## config.mk

```make
export PLATFORM = asap7
export DESIGN_NAME = stack_ctrl
export DESIGN_NICKNAME = d
export VERILOG_FILES = /design/src/rtl/stack_pkg.sv /design/src/rtl/stack_bound_chk.sv /design/src/rtl/stack_ctrl.sv
export SDC_FILE = /design/constraint.sdc
export NUM_CORES = 1
export LEC_CHECK = 0
export BUFFER_PORTS_ARGS = -buffer_cell BUFx2_ASAP7_75t_R
export CAP_MARGIN = 30
export CORE_AREA = 1.2 1.2 19.2 19.4
export CORNER = BC
export CTS_CLUSTER_DIAMETER = 15
export DETAILED_ROUTE_END_ITERATION = 7
export DIE_AREA = 0 0 20.4 20.6
export PLACE_DENSITY_LB_ADDON = 0.05
export SKIP_CTS_REPAIR_TIMING = 1
export SLEW_MARGIN = 0
export SYNTH_ARGS = -nofsm -noshare
export SYNTH_HDL_FRONTEND = slang
export SYNTH_SLANG_ARGS = --single-unit
```

## constraint.sdc

```tcl
# times in ps, capacitances in fF
create_clock -name clk -period 530 [get_ports clk]
set_input_delay 106 -clock clk [delete_from_list [all_inputs] [get_ports clk]]
set_output_delay 106 -clock clk [all_outputs]
set_load 1 [all_outputs]
```

## src/rtl/stack_pkg.sv

```systemverilog
// Shared types and defaults for the 16-bit-word hardware stack controller.
// The stack grows down from SP_INIT toward SP_LIMIT.
package stack_pkg;

    typedef enum logic [2:0] {
        S_IDLE  = 3'd0,
        S_PUSH1 = 3'd1,
        S_PUSH2 = 3'd2,
        S_POP1  = 3'd3,
        S_POPD1 = 3'd4,
        S_POPD2 = 3'd5,
        S_DONE  = 3'd6
    } state_t;

    typedef enum logic {
        OP_PUSH = 1'b0,
        OP_POP  = 1'b1
    } op_t;

    localparam logic [31:0] SP_INIT_DEF  = 32'h000F_FFFF;
    localparam logic [31:0] SP_LIMIT_DEF = 32'h000F_F000;

    // Number of 16-bit stack words moved by one request.
    function automatic logic [31:0] word_count(input logic wide);
        return wide ? 32'd2 : 32'd1;
    endfunction

endpackage

```

## src/rtl/stack_bound_chk.sv

```systemverilog
// Combinational legality check for a stack request against the current SP.
// Push needs enough free words above SP_LIMIT-1; pop needs enough live words below SP_INIT.
module stack_bound_chk
    import stack_pkg::*;
#(
    parameter logic [31:0] SP_INIT  = SP_INIT_DEF,
    parameter logic [31:0] SP_LIMIT = SP_LIMIT_DEF
) (
    input  logic [31:0] sp,
    input  logic        op,
    input  logic        wide,
    output logic        legal,
    output logic        ovf,
    output logic        unf
);

    logic [31:0] n;
    logic [31:0] room;
    logic [31:0] depth;
    logic        push_ok;
    logic        pop_ok;
    logic        is_pop;

    assign n     = word_count(wide);
    assign room  = sp - SP_LIMIT + 32'd1;
    assign depth = SP_INIT - sp;

    always_comb begin
        push_ok = (room >= n);
        pop_ok  = (depth >= n);
        is_pop  = (op_t'(op) == OP_POP);
        legal   = is_pop ? pop_ok : push_ok;
        ovf     = !is_pop && !push_ok;
        unf     = is_pop && !pop_ok;
    end

endmodule

```

## src/rtl/stack_ctrl.sv

```systemverilog
// Hardware stack controller: pushes/pops 16- or 32-bit values through a 16-bit
// data-memory port, one word per cycle, with overflow/underflow rejection.
//
// state  | meaning
// IDLE   | ready for a request; legality decided at accept
// PUSH1  | write first word (high half if wide) at SP, SP decrements
// PUSH2  | write low half at SP, SP decrements
// POP1   | read SP+1, SP increments
// POPD1  | capture first word; wide issues second read at SP+1
// POPD2  | capture high half
// DONE   | one-cycle response, error flags if rejected
module stack_ctrl
    import stack_pkg::*;
#(
    parameter logic [31:0] SP_INIT  = SP_INIT_DEF,
    parameter logic [31:0] SP_LIMIT = SP_LIMIT_DEF
) (
    input  logic        clk,
    input  logic        reset,
    input  logic        req_valid,
    output logic        req_ready,
    input  logic        req_op,
    input  logic        req_wide,
    input  logic [31:0] req_wdata,
    output logic [31:0] mem_addr,
    output logic        mem_we,
    output logic        mem_re,
    output logic [15:0] mem_wdata,
    input  logic [15:0] mem_rdata,
    output logic        rsp_valid,
    output logic [31:0] rsp_data,
    output logic        ovf,
    output logic        unf,
    output logic [31:0] sp_out
);

    state_t      state_q, state_d;
    logic [31:0] sp_q;
    op_t         op_q;
    logic        wide_q;
    logic [31:0] wdata_q;
    logic [15:0] lo_q;
    logic [31:0] rsp_q;
    logic        rej_q;

    logic        accept;
    logic        sp_inc;
    logic        sp_dec;
    logic        chk_legal;
    logic        chk_ovf;
    logic        chk_unf;

    stack_bound_chk #(
        .SP_INIT  (SP_INIT),
        .SP_LIMIT (SP_LIMIT)
    ) u_bound_chk (
        .sp    (sp_q),
        .op    (req_op),
        .wide  (req_wide),
        .legal (chk_legal),
        .ovf   (chk_ovf),
        .unf   (chk_unf)
    );

    assign req_ready = (state_q == S_IDLE);
    assign accept    = req_valid && req_ready;
    assign rsp_valid = (state_q == S_DONE);
    assign ovf       = rsp_valid && rej_q && (op_q == OP_PUSH);
    assign unf       = rsp_valid && rej_q && (op_q == OP_POP);
    assign rsp_data  = rsp_q;
    assign sp_out    = sp_q;

    always_ff @(posedge clk or posedge reset) begin
        if (reset) begin
            state_q <= S_IDLE;
        end else begin
            state_q <= state_d;
        end
    end

    always_comb begin
        state_d   = state_q;
        mem_we    = 1'b0;
        mem_re    = 1'b0;
        mem_addr  = 32'h0;
        mem_wdata = 16'h0;
        sp_inc    = 1'b0;
        sp_dec    = 1'b0;
        case (state_q)
            S_IDLE: begin
                if (accept) begin
                    if (!chk_legal) begin
                        state_d = S_DONE;
                    end else if (op_t'(req_op) == OP_POP) begin
                        state_d = S_POP1;
                    end else begin
                        state_d = S_PUSH1;
                    end
                end
            end
            S_PUSH1: begin
                mem_we    = 1'b1;
                mem_addr  = sp_q;
                mem_wdata = wide_q ? wdata_q[31:16] : wdata_q[15:0];
                sp_dec    = 1'b1;
                state_d   = wide_q ? S_PUSH2 : S_DONE;
            end
            S_PUSH2: begin
                mem_we    = 1'b1;
                mem_addr  = sp_q;
                mem_wdata = wdata_q[15:0];
                sp_dec    = 1'b1;
                state_d   = S_DONE;
            end
            S_POP1: begin
                mem_re   = 1'b1;
                mem_addr = sp_q + 32'd1;
                sp_inc   = 1'b1;
                state_d  = S_POPD1;
            end
            S_POPD1: begin
                if (wide_q) begin
                    mem_re   = 1'b1;
                    mem_addr = sp_q + 32'd1;
                    sp_inc   = 1'b1;
                    state_d  = S_POPD2;
                end else begin
                    state_d  = S_DONE;
                end
            end
            S_POPD2: begin
                state_d = S_DONE;
            end
            S_DONE: begin
                state_d = S_IDLE;
            end
            default: begin
                state_d = S_IDLE;
            end
        endcase
    end

    always_ff @(posedge clk or posedge reset) begin
        if (reset) begin
            sp_q    <= SP_INIT;
            op_q    <= OP_PUSH;
            wide_q  <= 1'b0;
            wdata_q <= 32'h0;
            rej_q   <= 1'b0;
        end else begin
            if (sp_dec) begin
                sp_q <= sp_q - 32'd1;
            end else if (sp_inc) begin
                sp_q <= sp_q + 32'd1;
            end
            if (accept) begin
                op_q    <= op_t'(req_op);
                wide_q  <= req_wide;
                wdata_q <= req_wdata;
                rej_q   <= chk_ovf || chk_unf;
            end
        end
    end

    // A wide pop stages its low half so rsp_data only changes when the pop completes.
    always_ff @(posedge clk or posedge reset) begin
        if (reset) begin
            lo_q  <= 16'h0;
            rsp_q <= 32'h0;
        end else begin
            if (accept && chk_unf) begin
                rsp_q <= 32'h0;
            end
            if (state_q == S_POPD1) begin
                if (wide_q) begin
                    lo_q <= mem_rdata;
                end else begin
                    rsp_q <= {16'h0, mem_rdata};
                end
            end
            if (state_q == S_POPD2) begin
                rsp_q <= {mem_rdata, lo_q};
            end
        end
    end

endmodule

```

== Word-level counts from Yosys, hierarchy flattened ==
Cells that the tools add are included.
Storage, ports and cells
  register bits: 118
  input bits: 53
  output and inout port bits: 118
  word-level logic and storage cells: 60
Operators by class
  add/sub/neg operators: 5
  order comparisons: 2
  eq/ne operators: 7
  muxes and demuxes: 21
  bitwise logic cells: 1
  reductions and logical operators: 16
Operators with widths (count)
  32-bit 2-to-1 mux: 7
  32-bit one-hot mux with 3 select lines: 1
  32-bit by 1-bit adder with 32-bit output, second input constant: 2
  32-bit greater-or-equal comparator: 2
  16-bit one-hot mux with 2 select lines: 1
  20-bit by 32-bit subtractor with 32-bit output, first input constant: 1
  32-bit by 1-bit subtractor with 32-bit output, second input constant: 1
  32-bit by 20-bit subtractor with 32-bit output, second input constant: 1
  16-bit 2-to-1 mux: 1
  3-bit one-hot mux with 5 select lines: 1
  3-bit equality test, second input constant: 3
  3-bit 2-to-1 mux: 3
  1-bit logical AND: 7
  3-bit by 2-bit equality test with 1-bit output, second input constant: 2
  2-bit 2-to-1 mux: 3
  2-bit OR reduction: 2
  3-bit by 1-bit equality test with 1-bit output, second input constant: 1
  1-bit zero test: 3
  3-bit zero test: 1
  1-bit 2-to-1 mux: 3
  2-bit by 1-bit inequality test with 1-bit output, second input constant: 1
  1-bit one-hot mux with 2 select lines: 1
  2-bit AND reduction: 1
  2-bit nonzero test: 1
  other kinds (2): 2

== Depth between registers and ports, before layout ==
Gate-level depths: netlist (run 1).
  word-level depth: 9
  depth in mapped cells: 11
  mapped depth without buffers: 8

== Modules after synthesis ==
A second synthesis (run 1) with hierarchy kept.
Second synthesis, totals
  cell total of the unflattened synthesis: 882
  area, all modules: 116.757 um2
Modules (own cells, without submodules)
  stack_ctrl: times used 1, cells each 773, area an instance 105.093 um2, seq. area each 44.731 um2
  stack_bound_chk: times used 1, cells each 109, area an instance 11.664 um2, seq. area each 0.000 um2

== Worst setup path after synthesis (run 1) ==
OpenSTA, ideal clock, no wires.
  path kind: reg2out
  start: register sp_q[4], in the netlist sp_out[4]
  end: output port mem_addr[29]
  arrival time: 308.3 ps
  required time: 424.0 ps
  path slack: 115.7 ps
  stages on the path, launching flop included: 12
  path buffers: 3
  cell sequence: DFFASRHQNx1 > BUFx4f > OR5x1 > BUFx3 > OR4x1 > OR3x1 > OR5x1 > BUFx3 > OR5x1 > AO21x1 > AND2x2 > AO21x1
Between the ends
  word-level cells in the longest chain between the ends: 3
RTL lines
  from (decl): line stack_ctrl.sv:38  | logic [31:0] sp_q;
  from (signal assigned): line stack_ctrl.sv:152  | sp_q <= sp_q - 32'd1;
  from (signal assigned): line stack_ctrl.sv:154  | sp_q <= sp_q + 32'd1;
  32-bit by 1-bit adder with 32-bit output *: line stack_ctrl.sv:117, stack_ctrl.sv:124
  32-bit 2-to-1 mux: line stack_ctrl.sv:122  | if (wide_q) begin
  32-bit one-hot mux with 3 select lines *: line stack_ctrl.sv:89  | case (state_q)
  to (decl): line stack_ctrl.sv:25  | output logic [31:0] mem_addr,
Mark *: on every way between the ends. The rest lies on a longest branch, timed or not.

== Worst setup path after layout (run 1) ==
  start: register sp_q[8], in the netlist sp_out[8]
  end: output port mem_addr[31]
Same word-level chain as after synthesis.

==> results of run 1 <==
[sequential cells by signal, indices dropped and copies added, names as in the netlist]
name,cells
wide_q,1
op_q,1
lo_q,16
wdata_q,32
state_q,3
rej_q,1
rsp_data,32
sp_out,32
[critical path, cell delays in order, from the launching register on]
cell,delay (ps)
DFFASRHQNx1,65
OR4x1,47
OR4x1,37
OR3x1,28
OR5x1,50
OR5x1,48
OR5x1,36
NAND2x1,13
BUFx2,16
[layer usage]
| metal | wire (microns) | share of wire (%) | vias up |
|---|---|---|---|
| M1 | - | - | 3266 |
| M2 | 1180 | 41 | 5004 |
| M3 | 1390 | 49 | 431 |
| M4 | 195 | 6.8 | 109 |
| M5 | 107 | 3.7 | 0 |
| M6 | 0 | 0 | 0 |
| M7 | 0 | 0 | - |
[cells by family after synthesis]
logic type / after synthesis / share of synthesized area (%)
other: 1 / 0.0392
xor gates and xnor gates: 36 / 5.19
DFF: 118 / 40.1
buffers and inverters: 183 / 9.19
AOI/OAI and AO/OA: 260 / 25.0
and+or+nand+nor: 248 / 20.5
[power by group]
group	internal, W	switching [W]
clock	0.000246	0.000146
combinational	0.000596	0.000532
sequential	0.000542	0.000163
total	0.00138	0.000841
[placed cells by master (no fill, tap or decap), types with 14 or more instances in the layout]
cell type	n
OA21x2	76
OAI22x1	17
TIEHIx1	118
AND2x2	21
BUFx2	173
AND3x1	27
DFFASRHQNx1	118
INVx1	109
XNOR2x2	34
OR3x1	43
NAND2x1	83
AND4x1	16
OA211x2	22
AO21x1	78
OAI21x1	16
AOI21x1	25
BUFx10	16
AO32x1	14
[worst min-delay path by stage]
stage	from	end	slack (ps)	cells after the start
after floorplan	lo_q[0]	rsp_data[0]	40	1
after global placement	lo_q[0]	rsp_data[0]	40	1
after detailed placement	lo_q[4]	rsp_data[4]	40	1
after CTS	lo_q[11]	rsp_data[11]	38	1
after global routing	lo_q[5]	rsp_data[5]	39	1
final	lo_q[11]	rsp_data[11]	38	1
[cell type report]
class	count	area, sq um
fillers	1726	185
multi-input cells	544	56.6
flip-flops and latches	118	44.7
repair buffers	184	14.4
tie cells	118	5.16
inverters	110	4.84
clock buffers	25	4.64
well taps	132	3.85
clock inverters	6	0.467
[stage by stage]
stage,power [W],utilization [%],hold WS [ps],setup slack [ps]
after floorplan,0.00160,-,39.5,94.6
after global placement,0.00184,40.3,40.2,88.4
after detailed placement,0.00185,40.5,40.3,86.8
after CTS,0.00225,42.1,37.8,16.3
after global routing,0.00232,42.2,39.0,8.07
final,0.00223,42.2,37.9,18.1
==> impl_results.md, run 1 <==
* Startpoint types: register
* Starting Density at 34.9%
* Core ar. at 319 sq um
* Gr usage total at 8.19%
* Final #Nets at 1146
* Final setup viols at 0
* Max transition margin at 43.1%
* Max-slew violation count at 0
* RSZ-0062 raised after global routing: no
* Drt total wl at 2870 microns
* GR peak layer: M2
* Least-Margin Pin Slew at 182 ps
* Number of max-cap violations at 0
* Setup crit end: mem_addr[31]
* Antenna Cells at 0
* Fin. Hold Viols at 0
* Area leader, netlist: DFFASRHQNx1
* Prevailing post-synth register cell: DFFASRHQNx1
* Detailed placer's ending HPWL at 2020 microns
* Synth area leaders: DFFASRHQNx1, OA21x2, NAND2x1
* Ports at 171
* M3 Use GR at 16.2%
* Clk pin slew, worst setup/hold paths at 11 ps
* Grt ovf at 0
* Area after DPL at 129 sq um
* Vias per inst at 7.12
* Num CTS Buffers at 17
* TritonCTS clock tree: built
* Clock Latency Late Sink at 63 ps
* WP data required at 424 ps
* Final non-filler cell total at 1237
* Minimum clock period at 512 ps
* Ys async rst share at 100%
* Design Area, Final at 135 sq um
* IO Port Bufs at 170
* DR vias at 8810
* Worst r2r src: sp_out[8]
* Post-synthesis register bit count at 118
* Post-DRT Antenna Nets at 0
* Routability congestion estimate at 0.543
* First-pass GRT wire length at 4370 microns
* Syn-to-layout area delta at 20.8%
* Syn_area_per_cell at 0.132 sq um
* Routed len/inst at 2.32 microns
* Syn Inst Count at 846
* Ys Warns at 1
* Register area share after synthesis at 40.1%
* Clk sinks at 118
* Reg2Reg Depth at 8
* Initial DRC Count at 197
* DRT Pass-1 Iters at 4
* Critical path fanouts, max at 9
* Clock skew at 4.23 ps
* M4 Track Usage GR at 2.57%
* WS Path Type: reg -> out
* Synth cell count leaders: DFFASRHQNx1, INVx1, NAND2x1
* Count leader, synth: DFFASRHQNx1
* DRC Markers at 0
* Setup crit end kind: primary output
* Die Span Y at 20.6 microns
* H-tree depth at 4
* Outcome: finished clean
* Distinct cells, synth at 34
* Layout cell share with drive strength beyond 1 at 34.8%
* Clk buf depth at 2
* Worst min path class: reg -> reg
* Sum Neg Setup Slack at 0 ps
* Top cell type's share of synthesized area at 40.1%
* Vias in the first global route at 7961
* Chip Width at 20.4 microns
* Mapped cell area at 112 sq um
* Critical Path Start: sp_out[8]
* Maximum vdd drop at 0.00352 V
* Fmax at 1950 MHz
* Period utilization at 96.6%
* P_leak at 71.7 nW
* Inst Count DP at 1205
* Largest net degree at the start of global routing at 56
* R2r setup slk at 175 ps
* Root Driver: BUFx4
* M2 GRT Util at 18.8%
* Crit path DAT at 406 ps
* Power per cell area at 16500 nW/um^2
* Die area at 420 sq um
* Row cnt at 66
* R2R Path End: sp_out[30]
Power figures use the tool's default switching activity.
==> run 2: changes to the inputs <==
--- a/config.mk
+++ b/config.mk
@@ -6,14 +6,15 @@
 export NUM_CORES = 1
 export LEC_CHECK = 0
 export BUFFER_PORTS_ARGS = -buffer_cell BUFx2_ASAP7_75t_R
-export CAP_MARGIN = 30
-export CORE_AREA = 1.2 1.2 19.2 19.4
+export CAP_MARGIN = 5
+export CORE_AREA = 1 1 19 19.2
 export CORNER = BC
 export CTS_CLUSTER_DIAMETER = 15
 export DETAILED_ROUTE_END_ITERATION = 7
-export DIE_AREA = 0 0 20.4 20.6
+export DIE_AREA = 0 0 20 20.2
 export PLACE_DENSITY_LB_ADDON = 0.05
 export SKIP_CTS_REPAIR_TIMING = 1
+export SKIP_LAST_GASP = 1
 export SLEW_MARGIN = 0
 export SYNTH_ARGS = -nofsm -noshare
 export SYNTH_HDL_FRONTEND = slang
==> run 2 against run 1 <==
  * Register-to-register slack improved by 5 ps
  * First-iteration DRC count increased by 26%
  * Clock skew about the same
  * Maximum frequency increased by 0.48%
  * Die area decreased by 3.9%
  * Power decreased by 1.3%
  * Critical path depth unchanged
  * Combinational power about the same
  * Cell area decreased by 0.80%
  * Sequential share of layout area increased by 0.27 points
  * Sequential power decreased by 0.6%
  * Clock-buffer cell count increased by 2
  * Critical endpoint unchanged
==> impl_results.md, run 2 (synthesis gave the netlist of run 1 again) <==
* Outcome: finished clean
* Gr usage total at 8.54%
* Final #Nets at 1146
* Worst min path class: reg -> reg
* Starting Density at 34.4%
* Critical Path Start: sp_out[8]
* Antenna Cells at 0
* Critical path cell sequence: OR4x1 > OR4x1 > OR3x1 > OR5x1 > OR5x1 > OR5x1 > NAND2x1 > BUFx2
* Syn-to-layout area delta at 19.8%
* WP data required at 424 ps
* Number of max-cap violations at 0
* Clk buf depth at 2
* Maximum vdd drop at 0.00412 V
* Drt total wl at 2820 microns
* Least-Margin Pin Slew at 245 ps
* P_leak at 69.8 nW
* Max transition margin at 23.5%
* Grt ovf at 0
* Critical-path top delay cell: DFFASRHQNx1
* Die Span Y at 20.2 microns
* TritonCTS clock tree: built
* Final non-filler cell total at 1238
* Clk pin slew, worst setup/hold paths at 11 ps
* Design Power at 0.00220 W
* Period utilization at 96.1%
* Worst r2r src: sp_out[8]
* Fin. Hold Viols at 0
* Minimum clock period at 510 ps
* DRT Pass-1 Iters at 4
* First-pass GRT wire length at 4380 microns
* Vias per inst at 6.94
* Max-slew violation count at 0
* Hold Crit Start: lo_q[9]
* Root Driver: BUFx4
* Most frequent cells in the layout: BUFx2, DFFASRHQNx1, TIEHIx1
* DR vias at 8594
* Startpoint types: register
* Most common cell after layout, fill and taps aside: BUFx2
* CP dominant cell by count: OR5x1
* Vias in the first global route at 8107
* Post-DRT Antenna Nets at 0
* Fmax at 1960 MHz
* Critical path fanouts, max at 9
* Layout cell share with drive strength beyond 1 at 34.8%
* Ports at 171
* Area after DPL at 129 sq um
* Final setup viols at 0
* Crit path DAT at 404 ps
* Largest net degree at the start of global routing at 69
* DRC Markers at 0
* Core ar. at 324 sq um
* RSZ-0062 raised after global routing: no
* Routability congestion estimate at 0.549
* Clk sinks at 118
* Power per cell area at 16400 nW/um^2
* Routed len/inst at 2.28 microns
* Num CTS Buffers at 17
* Die area at 404 sq um
* Clock skew at 4.18 ps
* Clock Latency Late Sink at 63 ps
* Setup crit end kind: primary output
* H-tree depth at 4
* Post-layout util at 41.2%
* Chip Width at 20 microns
* IO Port Bufs at 170
* WS Path Type: reg -> out
* Row cnt at 67
* Detailed placer's ending HPWL at 1990 microns
* Max incr delay on CP at 64 ps
* Initial DRC Count at 248
* Sum Neg Setup Slack at 0 ps
* Design Area, Final at 134 sq um
* Inst Count DP at 1208
-- run 2: changes by cell type in the layout (fill, tap and decap cells not counted), sizes merged --
| cell | previous run | this run |
|---|---|---|
| BUF | 209 | 211 |
| INV | 116 | 113 |
-- run 2: final cells by class --
type	instances	area (sq um)
clock inverters	3	0.219
tie cells	118	5.16
fillers	1792	191
flip-flops and latches	118	44.7
well taps	134	3.91
repair buffers	184	13.7
clock buffers	27	4.51
multi-input cells	544	56.6
inverters	110	4.84
-- run 2: worst paths after layout --
path	cells past startpoint	slack, ps	to
worst max register to register	8	181	sp_out[30]
worst min-delay path	1	38	rsp_data[9]
max in group asynchronous	3	363	op_q
worst max-delay path	8	20	mem_addr[31]
min in group asynchronous	2	76	lo_q[14]
worst min register to register	1	38	rsp_data[9]
-- run 2: critical path, delay by kind of cell (launching register included) --
| kind | cells | cell delay, ps |
|---|---|---|
| flops | 1 | 64 |
| buf+inv | 1 | 16 |
| simple gates | 7 | 258 |
-- run 2: metrics by stage --
step | worst slack, ps | hold WS, ps
floorplan | 94.6 | 39.5
global placement | 88.6 | 40.1
global route | 6.28 | 39.4
CTS | 17.9 | 37.6
detailed placement | 88.3 | 40.3
finish | 20.5 | 37.8
-- run 2: power by group --
group | switching (W) | internal, W
sequential | 0.000158 | 0.000543
combinational | 0.000536 | 0.000595
clock | 0.000136 | 0.000229
-- run 2: per-layer routing --
layer,routed length [microns],up-vias,global-route usage [%]
M2,1130,4817,19.0
M7,0,-,0
M4,183,113,2.53
M6,0,0,0
M3,1390,398,17.1
M5,124,0,3.17
M1,-,3266,-
==> run 3: changes to the inputs <==
--- a/config.mk
+++ b/config.mk
@@ -7,15 +7,17 @@
 export LEC_CHECK = 0
 export BUFFER_PORTS_ARGS = -buffer_cell BUFx2_ASAP7_75t_R
 export CAP_MARGIN = 5
-export CORE_AREA = 1 1 19 19.2
+export CORE_AREA = 1 1 19.4 19.6
 export CORNER = BC
 export CTS_CLUSTER_DIAMETER = 15
 export DETAILED_ROUTE_END_ITERATION = 7
-export DIE_AREA = 0 0 20 20.2
+export DIE_AREA = 0 0 20.4 20.6
 export PLACE_DENSITY_LB_ADDON = 0.05
 export SKIP_CTS_REPAIR_TIMING = 1
 export SKIP_LAST_GASP = 1
 export SLEW_MARGIN = 0
 export SYNTH_ARGS = -nofsm -noshare
 export SYNTH_HDL_FRONTEND = slang
+export SYNTH_HIERARCHICAL = 1
+export SYNTH_MINIMUM_KEEP_SIZE = 0
 export SYNTH_SLANG_ARGS = --single-unit
==> constraint.sdc (replaced) <==
# times in ps, capacitances in fF
create_clock -name clk -period 530 [get_ports clk]
set_input_delay 106 -clock clk [delete_from_list [all_inputs] [get_ports clk]]
set_output_delay 106 -clock clk [all_outputs]
set_load 2 [all_outputs]
==> run 3 against run 2 <==
  * Sequential power down 0.9%
  * Register-to-register slack worse by 33 ps
  * Hold slack worse by 0.27 ps
  * Flip-flop and latch count unchanged
  * Global-route usage up 0.82 points
  * Via count up 12%
  * Worst setup slack better by 8.1 ps
  * Critical path depth up 1
  * Combinational power up 8%
  * Area after synthesis up 4.7%
  * Sequential share of layout area down 1.4 points
  * Highest routed layer unchanged
==> impl_results.md, run 3 <==
* Outcome: finished clean
* Sw Pwr at 0.000953 W
* R2r setup slk at 148 ps
* Ys async rst share at 100%
* Vias per inst at 7.52
* Simple-gate portion of the synthesized area at 23.6%
* Fin. Hold Viols at 0
* Minimum clock period at 501 ps
* Layout cell share with drive strength beyond 1 at 35.1%
* Compound-gate portion of the synthesized area at 25.0%
* Power per cell area at 16500 nW/um^2
* WP data required at 424 ps
* Num CTS Buffers at 17
* Post-synthesis adder-cell area fraction at 0%
* Register area share after synthesis at 38.3%
* Ys Warns at 33
* Xor-xnor portion of the synthesized cell area at 4.40%
* Vias in the first global route at 8596
* Hold endpoint: rsp_data[11]
* WS Path Type: reg -> out
* Antenna Cells at 0
* Area leader, netlist: DFFASRHQNx1
* Mapped cell area at 117 sq um
* Final Hold Slack at 37.5 ps
* Fmax at 1990 MHz
* Maximum vdd drop at 0.00389 V
* Hold Crit Start: lo_q[11]
* Worst r2r src: sp_out[13]
* # fillers at 1810
* Ports at 171
* Cell Int Power at 0.00135 W
* Most frequent cells in the layout: BUFx2, DFFASRHQNx1, TIEHIx1
* Clock Latency Late Sink at 63 ps
* Worst min path class: reg -> reg
* Count leader, synth: DFFASRHQNx1
* Chip Width at 20.4 microns
* Most common cell after layout, fill and taps aside: BUFx2
* H-tree depth at 4
* Final setup viols at 0
* DR vias at 9646
* Top cell type's share of synthesized area at 38.3%
* Detailed placer's ending HPWL at 2330 microns
* Row cnt at 68
* WL M4 at 247 microns
* Prevailing post-synth register cell: DFFASRHQNx1
* Die Span Y at 20.6 microns
* M3 routed WL at 1630 microns
* Drt total wl at 3310 microns
* WHS Path Cells at 1
* Final #Nets at 1186
* Critical path cell sequence: BUFx3 > INVx1 > OR3x1 > AND2x2 > INVx1 > BUFx3 > OA211x2 > AO21x1 > BUFx2
* Max transition margin at 43.6%
* Synth cell count leaders: DFFASRHQNx1, INVx1, AO21x1
* Seq. cell area at 44.7 sq um
* Clk pin slew, worst setup/hold paths at 12 ps
* Design Area, Final at 140 sq um
* Post-DRT Antenna Nets at 0
* Clock power share at 16.8%
* Crit path DAT at 395 ps
* Sequential share of power at 30.2%
* Clk sinks at 118
* Syn Inst Count at 882
* Number of max-cap violations at 0
* Comb pwr share at 53.0%
* Post-synthesis register bit count at 118
* Setup crit end kind: primary output
* Initial DRC Count at 273
* Clock skew at 4.95 ps
* Least-Margin Pin Slew at 180 ps
* Startpoint types: register
* Reg2Reg Depth at 11
* Largest net degree at the start of global routing at 61
* Starting Density at 34.6%
* Routed len/inst at 2.58 microns
* Core ar. at 337 sq um
* Routability congestion estimate at 0.554
* Critical path fanouts, max at 60
* Post-layout util at 41.4%
* Max incr delay on CP at 57 ps
* Syn_area_per_cell at 0.132 sq um
* TritonCTS clock tree: built
* Critical-path top delay cell: OA211x2
* P_leak at 72.3 nW
* Period utilization at 94.6%
* Gr usage total at 9.36%
* R2R Path End: rsp_data[14]
* Multi-input gate area at 62.0 sq um
* Sum Neg Setup Slack at 0 ps
* Die area at 420 sq um
* Largest family of logic cells by synthesized area: compound AO/OA/AOI/OAI gates
* Switching share of total power at 41.4%
* DRC Markers at 0
* Synth area leaders: DFFASRHQNx1, OA21x2, AO21x1
* Max-slew violation count at 0
* IO Port Bufs at 170
* RSZ-0062 raised after global routing: no
* Distinct cells, synth at 41
* DRT Pass-1 Iters at 4
* Wl on M2 at 1310 microns
* Area after DPL at 134 sq um
* Syn-to-layout area delta at 19.6%
* Grt ovf at 0
* First-pass GRT wire length at 4940 microns
* Clk buf depth at 2
* Root Driver: BUFx4
## run 3: cell count changes in the layout (fill, tap and decap cells not counted), moves of 6 or more
cell	previous run	this run
AND3x1	27	63
NAND2x1	83	61
OR3x1	43	34
OR2x2	12	29
OAI21x1	16	10
INVx1	109	116
AND2x2	21	13
## run 3: power groups by stage
stage	Combinational, W	Sequential [W]	Clock, W
floorplan	0.00101	0.000653	0
global placement	0.00122	0.000703	0
detailed placement	0.00122	0.000702	0
CTS	0.00123	0.000695	0.000393
global route	0.00128	0.000705	0.000404
finish	0.00122	0.000695	0.000386
## run 3: how the worst max path moves through the flow
stage	startpoint	to	depth (start not counted)
after global routing	state_q[2]	mem_addr[10]	9
after CTS	state_q[2]	mem_addr[7]	9
final	state_q[2]	mem_addr[10]	9
after detailed placement	state_q[2]	mem_addr[7]	9
after floorplan	reset	sp_out[0]	1
after global placement	state_q[2]	mem_addr[16]	9
## run 3: cell families after synthesis
logic type	Yosys count
compound gates	260
xor+xnor	32
buf+inv	181
flops	118
other cells	1
simple gates	290
## run 3: area by class of cell
class / count / area share, %
Clock buffer: 20 / 2.80
Tap cell: 136 / 2.84
Clock inverter: 12 / 1.09
Inverter: 117 / 3.69
Tie cell: 118 / 3.70
Sequential cell: 118 / 32.0
Timing Repair Buffer: 179 / 9.48
Multi-Input combinational cell: 582 / 44.4
## run 3: stage by stage
step / setup WS (ps) / instances / total power (W)
3_5_place_dp: 111 / 1250 / 0.00192
3_3_place_gp: 111 / 1250 / 0.00192
5_1_grt: 17.8 / 1282 / 0.00239
4_1_cts: 41.8 / 1282 / 0.00231
6_report: 28.6 / 1282 / 0.00230
2_1_floorplan: 94.6 / 999 / 0.00166
## run 3: layer usage
metal  part of all wire (%)  GRT usage (%)  vias to the layer above
M7                        0              0                        -
M4                      7.5           2.41                      119
M3                       49           18.7                      540
M6                        0              0                        0
M1                        -              -                     3478
M2                       40           21.9                     5509
M5                      3.4           2.67                        0
## run 3: worst max-delay path: cells and delay by family, from the launching register on
kind	cells	cell delay, ps
buffers and inverters	5	109
and+or+nand+nor	2	79
AOI/OAI and AO/OA	2	73
DFF	1	38
